==> config.mk <==
export PLATFORM = ihp-sg13g2
export DESIGN_NAME = la_ioinput_ctrl
export DESIGN_NICKNAME = d
export VERILOG_FILES = /design/src/rtl/la_ioinput_ctrl.sv
export SDC_FILE = /design/constraint.sdc
export NUM_CORES = 1
export LEC_CHECK = 0
export BUFFER_PORTS_ARGS = -buffer_cell sg13g2_buf_2
export CELL_PAD_IN_SITES_DETAIL_PLACEMENT = 0
export CELL_PAD_IN_SITES_GLOBAL_PLACEMENT = 1
export CORE_ASPECT_RATIO = 1.25
export CORE_MARGIN = 20
export CORE_UTILIZATION = 48
export CTS_CLUSTER_DIAMETER = 120
export DETAILED_ROUTE_END_ITERATION = 12
export GPL_ROUTABILITY_DRIVEN = 1
export PLACE_DENSITY_LB_ADDON = 0.1
export SKIP_LAST_GASP = 1
export SYNTH_ARGS = -nofsm -noshare
export SYNTH_HDL_FRONTEND = slang
export SYNTH_SLANG_ARGS = --single-unit
==> constraint.sdc <==
create_clock -name clk -period 1.27 [get_ports clk]
set_input_delay 0.1905 -clock clk [delete_from_list [all_inputs] [get_ports clk]]
set_output_delay 0.1905 -clock clk [all_outputs]
set_load 0.02 [all_outputs]
==> src/rtl/la_ioinput_ctrl.sv <==
// la_ioinput_ctrl: staggered input-enable sequencing plus resync/debounce of input pad levels
// clk, nreset      core clock, async active-low reset
// en               1 brings the bank up and keeps it up, 0 shuts it down
// db_thresh        debounce threshold, 0 behaves as 1
// z                raw pad levels, asynchronous to clk
// ie               per-cell input enables, raised one at a time
// ready            bank fully enabled and settled
// dout, rise, fall debounced levels with one-cycle edge pulses
module la_ioinput_ctrl #(
  parameter int N = 8,
  parameter int STAGGER = 4,
  parameter int DEBW = 4
) (
  input  logic            clk,
  input  logic            nreset,
  input  logic            en,
  input  logic [DEBW-1:0] db_thresh,
  input  logic [N-1:0]    z,
  output logic [N-1:0]    ie,
  output logic            ready,
  output logic [N-1:0]    dout,
  output logic [N-1:0]    rise,
  output logic [N-1:0]    fall
);
  typedef enum logic [1:0] {IDLE, ENABLE, SETTLE, ACTIVE} state_t;
  localparam int IW = N > 1 ? $clog2(N) : 1;
  localparam int SW = STAGGER > 1 ? $clog2(STAGGER) : 1;
  state_t state, state_n;
  logic [N-1:0] ie_n, s1, s2;
  logic [IW-1:0] idx, idx_n;
  logic [SW-1:0] scnt, scnt_n;
  logic [DEBW-1:0] cnt [N];
  logic [DEBW:0] inc [N];
  logic [DEBW:0] t;
  logic step, clr;
  assign step = scnt == SW'(STAGGER - 1);
  // shutdown edge: everything downstream of the enables is wiped together
  assign clr = (state != IDLE) && !en;
  assign t = db_thresh == '0 ? (DEBW + 1)'(1) : {1'b0, db_thresh};
  assign ready = state == ACTIVE;
  always_comb begin
    state_n = state;
    ie_n = ie;
    idx_n = idx;
    scnt_n = scnt;
    if (clr) begin
      state_n = IDLE;
      ie_n = '0;
      idx_n = '0;
      scnt_n = '0;
    end else begin
      case (state)
        IDLE: if (en) begin
          ie_n[0] = 1'b1;
          idx_n = IW'(1);
          scnt_n = '0;
          state_n = N == 1 ? SETTLE : ENABLE;
        end
        ENABLE: begin
          scnt_n = step ? '0 : scnt + 1'b1;
          if (step) begin
            ie_n[idx] = 1'b1;
            idx_n = idx + 1'b1;
            if (idx == IW'(N - 1)) state_n = SETTLE;
          end
        end
        SETTLE: begin
          scnt_n = step ? '0 : scnt + 1'b1;
          if (step) state_n = ACTIVE;
        end
        default: state_n = state;
      endcase
    end
  end
  always_ff @(posedge clk or negedge nreset) begin
    if (!nreset) begin
      state <= IDLE;
      ie <= '0;
      idx <= '0;
      scnt <= '0;
    end else begin
      state <= state_n;
      ie <= ie_n;
      idx <= idx_n;
      scnt <= scnt_n;
    end
  end
  always_ff @(posedge clk or negedge nreset) begin
    if (!nreset) begin
      s1 <= '0;
      s2 <= '0;
    end else begin
      s1 <= clr ? '0 : z;
      s2 <= clr ? '0 : s1;
    end
  end
  always_comb begin
    for (int i = 0; i < N; i++) inc[i] = {1'b0, cnt[i]} + 1'b1;
  end
  // count compares against the live threshold, so a lowered T can release at once
  always_ff @(posedge clk or negedge nreset) begin
    if (!nreset) begin
      dout <= '0;
      rise <= '0;
      fall <= '0;
      for (int i = 0; i < N; i++) cnt[i] <= '0;
    end else begin
      for (int i = 0; i < N; i++) begin
        rise[i] <= 1'b0;
        fall[i] <= 1'b0;
        if (clr || !ie[i]) begin
          dout[i] <= 1'b0;
          cnt[i] <= '0;
        end else if (s2[i] == dout[i]) begin
          cnt[i] <= '0;
        end else if (inc[i] >= t) begin
          dout[i] <= s2[i];
          cnt[i] <= '0;
          rise[i] <= s2[i];
          fall[i] <= !s2[i];
        end else begin
          cnt[i] <= inc[i][DEBW-1:0];
        end
      end
    end
  end
endmodule

=== After elaboration in Yosys (flattened, before gate mapping) ===
Index checks and enable logic that the tools add are counted.

* $add $sub $neg: 10
* Order comparisons: 10
* Equal/unequal tests: 25
* Multiplexer cells: 120
* Bitwise logic cells: 1
* Reductions and logical operators: 56

{| class="wikitable"
|+ Operators by type and width
! operator !! number
|-
| 4-bit 2-to-1 mux || 25
|-
| 1-bit 2-to-1 mux || 74
|-
| 4-bit by 1-bit adder with 5-bit output (second input constant) || 8
|-
| 5-bit by 4-bit greater-or-equal comparator with 1-bit output || 8
|-
| 8-bit 2-to-1 mux || 4
|-
| 2-bit nonzero test || 11
|-
| 2-bit AND reduction || 10
|-
| 1-bit logical NOT || 17
|-
| 2-bit 2-to-1 mux || 8
|-
| 2-bit != test (second input constant) || 8
|-
| 3-bit != test (second input constant) || 4
|-
| 3-bit 2-to-1 mux || 3
|-
| 1-bit == test || 8
|-
| 1-bit logical OR || 8
|-
| 8-bit bitwise OR || 1
|-
| 7-bit 2-to-1 mux || 1
|-
| 2-bit == test (second input constant) || 3
|-
| 2-bit one-hot mux with 3 select lines || 1
|-
| 3-bit one-hot mux with 2 select lines || 1
|-
| 3-bit nonzero test || 2
|-
| 5-bit AND reduction || 1
|-
| 4-bit logical NOT || 1
|-
| 3-bit by 4-bit < comparator with 1-bit output (second input constant) || 1
|-
| 2-bit one-hot mux with 2 select lines || 1
|-
| 12 further kinds || 13
|}

* Register bits: 87
* Input port bits: 15
* Output and inout port bits: 33
* Logic and storage cells: 247

=== Longest topological paths before layout ===
Gate-level depths: netlist of the first run.

* Depth after elaboration: 8
* Gate-level depth with buffers: 8
* Gate-level depth less buffers: 5

=== Least setup slack after synthesis of the first run ===
No wires, ideal clock.

* Path kind: flip-flop to flip-flop
* Start point: register cnt[21] in the netlist's numbering
* End point: register dout[2]
* Setup time: 0.122 ns
* Arrival time: 1.005 ns
* Data required time: 1.148 ns
* Path slack: 0.144 ns
* Stages on the path, launching flop included: 8
* Buffers on the path: 2
* Period minus slack after synthesis: 1.126 ns
* Path through: dfrbpq_1 > buf_16 > nand3_1 > xnor2_1 > a21o_1 > o21ai_1 > buf_4 > mux2_1

* Cells in the longest elaborated chain, start to end: 4

{| class="wikitable"
|+ RTL lines
! what !! line !! RTL
|-
| start: declaration || 32 || <nowiki>logic [DEBW-1:0] cnt [N];</nowiki>
|-
| start signal: indexed assignment || 122 || <nowiki>cnt[i] <= inc[i][DEBW-1:0];</nowiki>
|-
| 4-bit by 1-bit adder with 5-bit output || 98 || <nowiki>for (int i = 0; i < N; i++) inc[i] = {1'b0, cnt[i]} + 1'b1;</nowiki>
|-
| 5-bit by 4-bit greater-or-equal comparator with 1-bit output || 116 || <nowiki>end else if (inc[i] >= t) begin</nowiki>
|-
| 2-bit nonzero test (no line) || -- ||
|-
| 2-bit AND reduction (no line) || -- ||
|-
| end signal: indexed assignment || 117 || <nowiki>dout[i] <= s2[i];</nowiki>
|-
| end: declaration || 21 || <nowiki>output logic [N-1:0] dout,</nowiki>
|}

No other way between the ends.
A chain may end at the register's enable or synchronous reset.

=== Worst setup path in the final report of the first run ===
* Start point: register cnt[5] in the netlist's numbering
* End point: register cnt[6] in the netlist's numbering

* Cells in the longest elaborated chain, start to end: 5

{| class="wikitable"
|+ RTL lines
! what !! line !! RTL
|-
| 4-bit by 1-bit adder with 5-bit output * || 98 ||
|-
| 5-bit by 4-bit greater-or-equal comparator with 1-bit output || 116 ||
|-
| 4-bit 2-to-1 mux * || 116 ||
|-
| 4-bit 2-to-1 mux * || 114 || <nowiki>end else if (s2[i] == dout[i]) begin</nowiki>
|-
| 4-bit 2-to-1 mux * || 111 || <nowiki>if (clr || !ie[i]) begin</nowiki>
|}

Mark *: on every way between the ends. The rest lies on a longest branch, timed or not.

==> flow_metrics.py, run 1 <==
metrics = {
    "setup_path": {
        "arrival_ns": 1.37,
        "reg2reg_to": "cnt[6]$_DFF_PN0_",
        "cp-end-kind": "flop",
        "cp_max_fo": 6,
        "startpoint": "cnt[5]$_DFF_PN0_",
        "critPathLaunchType": "flop",
        "rr_startpoint": "cnt[5]$_DFF_PN0_",
        "worstRegToRegCells": 6,
        "r2r_slack_ns": 0.07,
        "crit_path_end": "cnt[6]$_DFF_PN0_",
        "worstSetupPathType": "flop to flop",
        "crit_required_ns": 1.44,
    },
    "outcome": {
        "status": "finished, violations left",
        "violations": "max-fanout violations",
    },
    "yosys": {
        "synth-simple-area-share": 0.221,
        "synth_top_area_frac": 0.507,
        "syn_area_per_cell_um2": 17.9,
        "synthesis.nets": 484,
        "yosys.area.top_type": "dfrbpq_1",
        "synthCells": 469,
        "synth_area_um2": 8410,
        "synth_warnings": 1,
        "synth_mux_area_frac": 0.0173,
        "synth-seq-cells": 87,
        "synth_commonest_cells": "dfrbpq_1 (87), and2_1 (31), nor2b_1 (30), o21ai_1 (30), and3_1 (25)",
        "synthXorXnorAreaFrac": 0.0621,
        "synth_comb_area_leader": "simple AND/OR/NAND/NOR gates",
        "yosysSeqAreaShare": 0.507,
        "synth_compound_area_frac": 0.108,
        "ys.flop_type": "dfrbpq_1",
        "synth_area_leaders": "dfrbpq_1 (51%), and3_1 (3.8%), and2_1 (3.3%), xor2_1 (3.3%), nor2b_1 (3.2%)",
        "yosysMostFrequentCell": "dfrbpq_1",
        "synth_cell_types": 32,
    },
    "floorplanning": {
        "die_h_um": 188,
        "ioPinCount": 48,
        "rows": 38,
        "die_w_um": 158,
        "core_um2": 17000,
        "taps": 0,
        "dieArea_um2": 29800,
        "start_util": 0.496,
    },
    "drt": {
        "drt-initial-drc-count": 144,
        "vias": 3473,
        "wl_um": 14700,
        "drtPass1Iterations": 4,
        "ant_nets": 0,
        "drc_errors": 0,
        "wl_per_cell_um": 25.5,
        "vias_per_cell": 6.01,
    },
    "cts": {
        "clkLatencyLatePin_ns": 0.29,
        "clk_pin_slew_worst_paths_ns": 0.03,
        "clockBufferDepth": 2,
        "cts_buffers": 17,
        "htree_levels": 4,
        "cts_tree": "done",
        "cts.sinks": 87,
        "cts_hold_buf": 0,
        "clock-root-buffer": "buf_8",
    },
    "layout": {
        "post-route-cell-area_um2": 9650,
        "drive_gt1_frac": 0.166,
        "diodes": 0,
        "area_delta_synth_final_pct": 14.7,
        "layout.cells.non_filler": 578,
        "num-nets-final": 586,
    },
    "timing": {
        "fin_crit_sh": 0.944,
        "maxSlewHeadroom": 0.899,
        "clock_skew_ns": 0.00410,
        "maxSlewViolCount": 0,
        "setup-tns-final_ns": 0,
        "min_period_ns": 1.20,
        "worst_pin_slew_ns": 0.252,
        "hold_violations": 0,
        "setup_viol": 0,
        "drv_fanout": 1,
        "fmax_ghz": 0.834,
    },
    "power": {
        "power_density_nw_per_um2": 707,
        "leakagePower_uw": 0.514,
        "vdd_drop_max_mv": 9.10,
    },
    "global_routing": {
        "grt_util_metal4": 0.000456,
        "use_metal3": 0.101,
        "antenna_found_initial": 0,
        "grt_pass1_vias": 3533,
        "gr-max-usage-layer": "Metal2",
        "grt.metal2_usage": 0.183,
        "grt_overflow": 0,
        "grt_max_degree": 17,
        "grt_pass1_wl_um": 23500,
        "grt.total_usage": 0.0685,
    },
    "flow_run": {
        "drv_cap": 0,
    },
    "placed_design": {
        "place_area_um2": 8780,
        "dp_cells": 546,
        "portBuffers": 47,
        "hpwlAfterDp_um": 11300,
        "place_congestion": 0.500,
    },
    "hold_path": {
        "hold_path.class": "input pin to flop",
    },
}
cells by family after synthesis:
group	after synthesis
and+or+nand+nor	198
AOI/OAI and AO/OA	84
xor gates and xnor gates	36
DFF	87
muxes	8
buffers and inverters	56
per-layer routing:
layer	wire [um]	up-vias
Metal5	0	-
Metal3	5960	55
Metal1	-	1884
Metal4	428	0
Metal2	8360	1534
report_power, final:
group | total (uW) | switching [uW] | internal [uW]
combinational | 260 | 152 | 108
clock | 2780 | 873 | 1900
sequential | 3780 | 29.6 | 3760
total | 6820 | 1050 | 5770
critical path: stages, from the launching register on:
cell	delay (ns)
dfrbpq_1	0.22
xor2_1	0.12
a221oi_1	0.17
o21ai_1	0.13
a221oi_1	0.22
buf_2	0.13
nor2b_1	0.09
cells in the final DEF, fill, tap and decap left out, drive strengths merged:
master,count
a22oi,14
nand2,13
and3,29
nor2,22
xor2,19
a21o,9
and2,31
nor2b,30
buf,131
mux2,8
nand2b,10
nand4,3
and4,2
inv,34
or2,13
nand3,21
nor3,24
o21ai,30
a221oi,12
a21oi,19
dfrbpq,87
xnor2,17
worst min path at each step:
| stage | cells past startpoint | endpoint | from | slack [ns] |
|---|---|---|---|---|
| 2_1_floorplan | 1 | s2[0]$_DFF_PN0_ | s1[0]$_DFF_PN0_ | 0.24 |
| 3_3_place_gp | 1 | s2[7]$_DFF_PN0_ | s1[7]$_DFF_PN0_ | 0.25 |
| 3_5_place_dp | 1 | s2[7]$_DFF_PN0_ | s1[7]$_DFF_PN0_ | 0.25 |
| 4_1_cts | 2 | s1[0]$_DFF_PN0_ | z[0] | 0.03 |
| 5_1_grt | 2 | s1[6]$_DFF_PN0_ | z[6] | 0.02 |
| 6_report | 2 | s1[0]$_DFF_PN0_ | z[0] | 0.05 |
state kept, by name, indices dropped and copies added (netlist names):
name and cells:
scnt 2, state 2, s2 8, fall 8, s1 8, idx 3
cnt 32, rise 8, dout 8, ie 8
cell type report:
cell class                 instances  area [um^2]
multi-input combinational        326         3440
inverter                          25          154
timing repair buffer             114          998
sequential                        87         4260
fill                             916         7310
clock inverter                     9         49.0
clock buffer                      17          749
what timing repair did:
| action | in CTS | in global routing |
|---|---|---|
| setup endpoints to repair | 1 | 21 |
| gates resized for setup | 2 | 4 |
| setup buffers | 0 | 6 |
| pin swaps | 0 | 6 |
metrics by stage:
stage                     power, uW  hold slack (ns)  setup WS, ns   util
after floorplan                3980            0.244         0.144      -
after global placement         4070            0.247       -0.0764  0.518
after detailed placement       4080            0.248       -0.0668  0.518
after CTS                      6870           0.0279        0.0145  0.565
after global routing           7000           0.0219       -0.0231  0.569
final                          6820           0.0466        0.0705  0.569
Power figures use the tool's default switching activity.
==> run 2: changes to the inputs <==
ABC_AREA = 1   (was not set)
CORE_UTILIZATION = 35   (was 48)
clock period = 1 ns   (was 1.27 ns; I/O delays follow)
==> run 2 against run 1 <==
The run ends with max-fanout violations, negative setup slack unresolved. Global-route usage is 0.81 points lower. Worst hold slack better by 0.043 ns. Setup slack worse by 0.095 ns. Total power is 53% higher. Die area is 19% higher. Fmax is 17% higher. Clock skew is 0.0011 ns lower. Cell area is 10% higher. Critical path depth is 3 higher. Synthesized cell count is 4.7% higher. First-iteration DRC count is 12% lower. Routed wire length is 3.0% higher. Critical endpoint is now cnt[3]$_DFF_PN0_. Largest cell class unchanged. Highest routed layer unchanged.
==> flow_metrics.py, run 2 <==
metrics = {
    "outcome": {
        "status": "finished, violations left",
        "violations": "max-fanout violations, negative setup slack",
    },
    "hold_path": {
        "hold_path.class": "input pin to async pin",
    },
    "timing": {
        "setup_viol": 9,
        "clock_skew_ns": 0.00298,
        "hold_violations": 0,
        "maxSlewViolCount": 0,
        "fin_ws_ns": -0.0243,
        "drv_fanout": 1,
        "setup-tns-final_ns": -0.150,
        "rsz0062_at_grt": "true",
        "worst_pin_slew_ns": 0.193,
        "fmax_ghz": 0.976,
        "fin_crit_sh": 1.02,
        "whs_ns": 0.0893,
        "maxSlewHeadroom": 0.923,
        "min_period_ns": 1.02,
    },
    "cts": {
        "cts.sinks": 87,
        "clk_pin_slew_worst_paths_ns": 0.03,
        "clkLatencyLatePin_ns": 0.29,
        "cts_buffers": 17,
        "clockBufferDepth": 2,
        "cts_tree": "done",
        "clock-root-buffer": "buf_8",
        "htree_levels": 4,
    },
    "layout": {
        "final_util": 0.497,
        "layout_commonest_cell": "buf_1",
        "layout_common_cells": "buf_1 (112), nand2_1 (91), buf_2 (71)",
        "drive_gt1_frac": 0.316,
        "num-nets-final": 729,
        "diodes": 0,
        "largest_reg_flops": 32,
        "area_delta_synth_final_pct": 39.1,
        "top_register": "cnt",
    },
    "setup_path": {
        "critPathLaunchType": "flop",
        "worstSetupPathType": "flop to flop",
        "cp_max_fo": 4,
        "startpoint": "cnt[1]$_DFF_PN0_",
        "crit_path_end": "cnt[3]$_DFF_PN0_",
        "reg2reg_to": "cnt[3]$_DFF_PN0_",
        "crit_required_ns": 1.17,
        "rr_startpoint": "cnt[1]$_DFF_PN0_",
        "arrival_ns": 1.20,
        "worstRegToRegCells": 9,
        "r2r_slack_ns": -0.02,
        "cp-end-kind": "flop",
    },
    "yosys": {
        "synth_area_leaders": "dfrbpq_1 (56%), nand2_1 (11%), nor2_1 (4.7%), nor2b_1 (4.5%), a21oi_1 (4.0%)",
        "yosys.area.top_type": "dfrbpq_1",
        "synthesis.nets": 506,
        "synth_cell_types": 24,
        "synth_area_um2": 7660,
        "synth_top_area_frac": 0.556,
        "synth-simple-area-share": 0.295,
        "synth_mux_area_frac": 0,
        "synthXorXnorAreaFrac": 0.0360,
        "syn_area_per_cell_um2": 15.6,
        "synthCells": 491,
        "synth-seq-cells": 87,
        "synth_warnings": 1,
        "ys.flop_type": "dfrbpq_1",
        "yosysMostFrequentCell": "nand2_1",
        "yosysSeqAreaShare": 0.556,
        "synth_commonest_cells": "nand2_1 (112), dfrbpq_1 (87), inv_1 (50), nor2_1 (50), nor2b_1 (38)",
        "synth_compound_area_frac": 0.0582,
        "synth_comb_area_leader": "simple AND/OR/NAND/NOR gates",
    },
    "drt": {
        "wl_um": 15200,
        "wl_per_cell_um": 21.1,
        "drtPass1Iterations": 4,
        "ant_nets": 0,
        "vias": 3688,
        "vias_per_cell": 5.12,
        "wl_metal2_um": 8700,
        "metal4_length_um": 284,
        "wl_metal3_um": 6200,
        "drc_errors": 0,
        "drt-initial-drc-count": 127,
    },
    "floorplanning": {
        "core_um2": 21500,
        "dieArea_um2": 35400,
        "rows": 43,
        "die_h_um": 205,
        "die_w_um": 172,
        "ioPinCount": 48,
        "start_util": 0.357,
        "taps": 0,
    },
    "power": {
        "vdd_drop_max_mv": 24.4,
        "power_density_nw_per_um2": 980,
        "comb_power_share": 0.149,
        "power.share.clock": 0.338,
        "p_seq_frac": 0.512,
        "p_sw_uw": 2110,
        "swShare": 0.202,
        "leakagePower_uw": 0.740,
        "p_int_uw": 8330,
    },
    "placed_design": {
        "portBuffers": 47,
        "dpl_worst_slack_ns": -0.0868,
        "place_congestion": 0.497,
        "hpwlAfterDp_um": 11300,
    },
    "global_routing": {
        "antenna_found_initial": 0,
        "grt_overflow": 0,
        "grt_pass1_vias": 3867,
        "grt_max_degree": 17,
        "grt_pass1_wl_um": 23900,
        "grt.total_usage": 0.0604,
    },
    "flow_run": {
        "drv_cap": 0,
    },
}
## run 2: cell types whose count changed after synthesis, moves of 13 or more
cell,before,now
xor2_1,19,0
nor2_1,21,50
and3_1,25,0
nand2_2,1,21
o21ai_1,30,9
and2_1,31,1
nor3_1,24,10
nand2_1,12,112
a21oi_1,15,34
or2_1,13,0
inv_1,23,50
## run 2: area by class of cell
class                      instances  area [um^2]
clock buffer                      17          749
clock inverter                     9         49.0
fill                            1279        10800
inverter                          58          345
multi-input combinational        340         3220
sequential                        87         4300
timing repair buffer             210         2000
## run 2: how the worst min path moves through the flow
stage,slack [ns],depth (start not counted),end,from
6_report,0.09,1,cnt[2]$_DFF_PN0_,nreset
3_5_place_dp,0.25,1,s2[3]$_DFF_PN0_,s1[3]$_DFF_PN0_
4_1_cts,0.08,1,cnt[2]$_DFF_PN0_,nreset
2_1_floorplan,0.24,1,s1[0]$_DFF_PN0_,z[0]
5_1_grt,0.09,1,cnt[2]$_DFF_PN0_,nreset
3_3_place_gp,0.25,1,s2[3]$_DFF_PN0_,s1[3]$_DFF_PN0_
## run 2: repair_timing
| action | 4_1_cts | 5_1_grt |
|---|---|---|
| hold buffers | 8 | 0 |
| setup endpoints to repair | 31 | 69 |
| setup buffers | 28 | 18 |
| cloned | 0 | 0 |
| pin swaps | 17 | 30 |
| gates resized for setup | 30 | 65 |
| hold endpoints to repair | 8 | 0 |
## run 2: metrics by stage
stage	cells	instance area [um^2]	power (uW)
2_1_floorplan	491	7660	6080
3_3_place_gp	642	9010	6690
3_5_place_dp	642	9010	6700
4_1_cts	704	10200	10400
5_1_grt	721	10700	10900
6_report	721	10700	10400
## run 2: cells by family (layout without fill, tap and decap cells)
| family | Yosys count | after routing |
|---|---|---|
| buf+inv | 64 | 294 |
| compound gates | 48 | 48 |
| simple gates | 273 | 273 |
| flops | 87 | 87 |
| xor+xnor | 19 | 19 |
## run 2: critical path, stage by stage (launching register included)
cell and delay [ns]:
dfrbpq_2 0.20, nand2_2 0.06, xnor2_1 0.16, a21oi_2 0.10, nand2_2 0.05, nand2_2 0.04, nand2_2 0.05, inv_2 0.05
nand2_2 0.11, nor2_2 0.07
## run 2: power by group through the flow
stage | clock [uW] | sequential (uW) | combinational (uW)
6_report | 3530 | 5350 | 1560
3_3_place_gp | 0 | 5370 | 1320
5_1_grt | 3750 | 5380 | 1740
3_5_place_dp | 0 | 5380 | 1330
2_1_floorplan | 0 | 5400 | 680
4_1_cts | 3630 | 5340 | 1410
## run 2: routing by layer
layer,vias up,part of all wire,GRT usage
Metal1,2057,-,-
Metal4,0,0.019,0
Metal2,1581,0.57,0.155
Metal5,-,0,0
Metal3,50,0.41,0.0930
==> run 3: changes to the inputs <==
CORE_UTILIZATION = 42   (was 35)
==> run 3 against run 2 <==
The run still ends with max-fanout violations, negative setup slack unresolved. Core utilization up 8.6 points. Sequential share of layout area up 1.2 points. Sequential power about the same. Non-clock buffer count down 22. First-iteration DRC count up 8.7%. Clock power about the same. Cell area down 2.9%. Critical path depth unchanged. Critical endpoint is now dout[4]$_DFFE_PN0P_. Largest cell class unchanged.
==> flow_metrics.py, run 3 (synthesis results as in run 2) <==
metrics = {
    "layout": {
        "seqCellArea_um2": 4300,
        "fillers": 1016,
        "num-nets-final": 707,
        "top_register": "cnt",
        "layout_common_cells": "buf_1 (97), nand2_1 (90), buf_2 (72)",
        "drive_gt1_frac": 0.309,
        "area_delta_synth_final_pct": 35.0,
        "layout.cells.non_filler": 699,
        "layout_commonest_cell": "buf_1",
        "diodes": 0,
        "post-route-cell-area_um2": 10300,
        "multi_input_area_um2": 3180,
        "largest_reg_flops": 32,
    },
    "hold_path": {
        "holdPathStages": 4,
        "hold_path.class": "input pin to flop",
        "hp-start": "en",
        "min_to": "ie[7]$_DFFE_PN0P_",
    },
    "placed_design": {
        "place_area_um2": 8770,
        "portBuffers": 47,
        "dp_cells": 622,
        "hpwlAfterDp_um": 10500,
        "place_congestion": 0.497,
        "dpl_worst_slack_ns": -0.0859,
    },
    "setup_path": {
        "reg2reg_to": "dout[4]$_DFFE_PN0P_",
        "arrival_ns": 1.21,
        "cpMostUsedCell": "nand3_1",
        "worstSetupPathType": "flop to flop",
        "critPathLaunchType": "flop",
        "cp_cell_sequence": "nand3_1, xnor2_1, a21oi_2, nand2_2, buf_2, buf_1, nand3_1, nand2_1, nor2b_1",
        "worstRegToRegCells": 9,
        "cp-end-kind": "flop",
        "slowest_stage": "dfrbpq_2",
        "r2r_slack_ns": -0.03,
        "critPathMaxStageDelay_ns": 0.21,
        "crit_required_ns": 1.18,
        "rr_startpoint": "cnt[12]$_DFF_PN0_",
        "cp_max_fo": 5,
    },
    "floorplanning": {
        "rows": 39,
        "core_um2": 17800,
        "start_util": 0.432,
        "dieArea_um2": 30700,
        "ioPinCount": 48,
        "die_w_um": 161,
        "die_h_um": 191,
        "taps": 0,
    },
    "power": {
        "swShare": 0.201,
        "vdd_drop_max_mv": 19.1,
        "p_total_uw": 10400,
        "power_density_nw_per_um2": 1010,
        "p_seq_frac": 0.514,
        "p_sw_uw": 2090,
        "power.share.clock": 0.337,
        "comb_power_share": 0.149,
        "p_int_uw": 8320,
        "leakagePower_uw": 0.522,
    },
    "cts": {
        "clkLatencyLatePin_ns": 0.30,
        "cts_buffers": 17,
        "clock-root-buffer": "buf_8",
        "cts.sinks": 87,
        "clockBufferDepth": 2,
        "htree_levels": 4,
        "cts_tree": "done",
        "clk_pin_slew_worst_paths_ns": 0.03,
    },
    "timing": {
        "min_period_ns": 1.03,
        "drv_fanout": 1,
        "fmax_ghz": 0.970,
        "fin_ws_ns": -0.0312,
        "maxSlewViolCount": 0,
        "setup-tns-final_ns": -0.0585,
        "maxSlewHeadroom": 0.908,
        "hold_violations": 0,
        "worst_pin_slew_ns": 0.231,
        "fin_crit_sh": 1.03,
        "clock_skew_ns": 0.00342,
        "setup_viol": 5,
        "rsz0062_at_grt": "true",
    },
    "global_routing": {
        "grt_overflow": 0,
        "grt.total_usage": 0.0641,
        "grt_pass1_vias": 3596,
        "antenna_found_initial": 0,
        "use_metal3": 0.0968,
        "grt.metal2_usage": 0.168,
        "gr-max-usage-layer": "Metal2",
        "grt_pass1_wl_um": 21900,
        "grt_util_metal4": 0.000298,
        "grt_max_degree": 17,
    },
    "drt": {
        "wl_um": 14200,
        "wl_metal3_um": 5800,
        "metal4_length_um": 230,
        "drc_errors": 0,
        "drtPass1Iterations": 4,
        "wl_metal2_um": 8200,
        "drt-initial-drc-count": 138,
        "vias_per_cell": 5.12,
        "ant_nets": 0,
        "vias": 3579,
        "wl_per_cell_um": 20.4,
    },
    "outcome": {
        "status": "finished, violations left",
        "violations": "max-fanout violations, negative setup slack",
    },
    "flow_run": {
        "drv_cap": 0,
    },
}
-- run 3: changes by cell type in the layout (fill, tap and decap cells not counted), sizes merged --
| cell | previous run | this run |
|---|---|---|
| buf | 219 | 197 |
-- run 3: routing by layer --
| layer | up-vias | share of wire |
|---|---|---|
| Metal1 | 2017 | - |
| Metal2 | 1519 | 0.58 |
| Metal3 | 43 | 0.41 |
| Metal4 | 0 | 0.016 |
| Metal5 | - | 0 |
-- run 3: final cells by class --
class,count,area share
multi-input combinational,340,0.308
clock inverter,9,0.00473
inverter,58,0.0338
timing repair buffer,188,0.166
clock buffer,17,0.0724
sequential,87,0.415
-- run 3: worst max-delay path, delay by kind of cell (launching register included) --
| family | cells | cell delay [ns] |
|---|---|---|
| AND/OR/NAND/NOR | 5 | 0.33 |
| flip-flops | 1 | 0.21 |
| XOR/XNOR | 1 | 0.15 |
| buffers and inverters | 2 | 0.14 |
| AO/OA/AOI/OAI | 1 | 0.08 |
-- run 3: worst max-delay path by stage --
stage	endpoint	startpoint	cells after the start
floorplan	cnt[20]$_DFF_PN0_	cnt[20]$_DFF_PN0_	9
global placement	cnt[18]$_DFF_PN0_	state[1]$_DFFE_PN0P_	8
detailed placement	cnt[20]$_DFF_PN0_	db_thresh[1]	12
CTS	cnt[20]$_DFF_PN0_	cnt[20]$_DFF_PN0_	9
global route	dout[4]$_DFFE_PN0P_	cnt[12]$_DFF_PN0_	10
finish	dout[4]$_DFFE_PN0P_	cnt[12]$_DFF_PN0_	9
-- run 3: power groups by stage --
stage,registers (uW),logic (uW),clock network [uW]
after CTS,5350,1360,3570
final,5350,1550,3510
after floorplan,5400,680,0
after detailed placement,5380,1260,0
after global routing,5380,1710,3720
after global placement,5370,1230,0
-- run 3: repair_timing --
| item | 4_1_cts | 5_1_grt |
|---|---|---|
| hold buffers | 8 | 0 |
| setup buffers | 23 | 22 |
| setup endpoints to repair | 33 | 60 |
| pin swaps | 18 | 37 |
| resized for setup | 27 | 64 |
| cloned | 0 | 0 |
| hold endpoints to repair | 8 | 0 |
-- run 3: stage by stage --
stage | util | hold slack (ns)
final | 0.583 | 0.195
after global routing | 0.583 | 0.223
after CTS | 0.560 | 0.164
after detailed placement | 0.494 | 0.249
after global placement | 0.494 | 0.250
after floorplan | - | 0.240
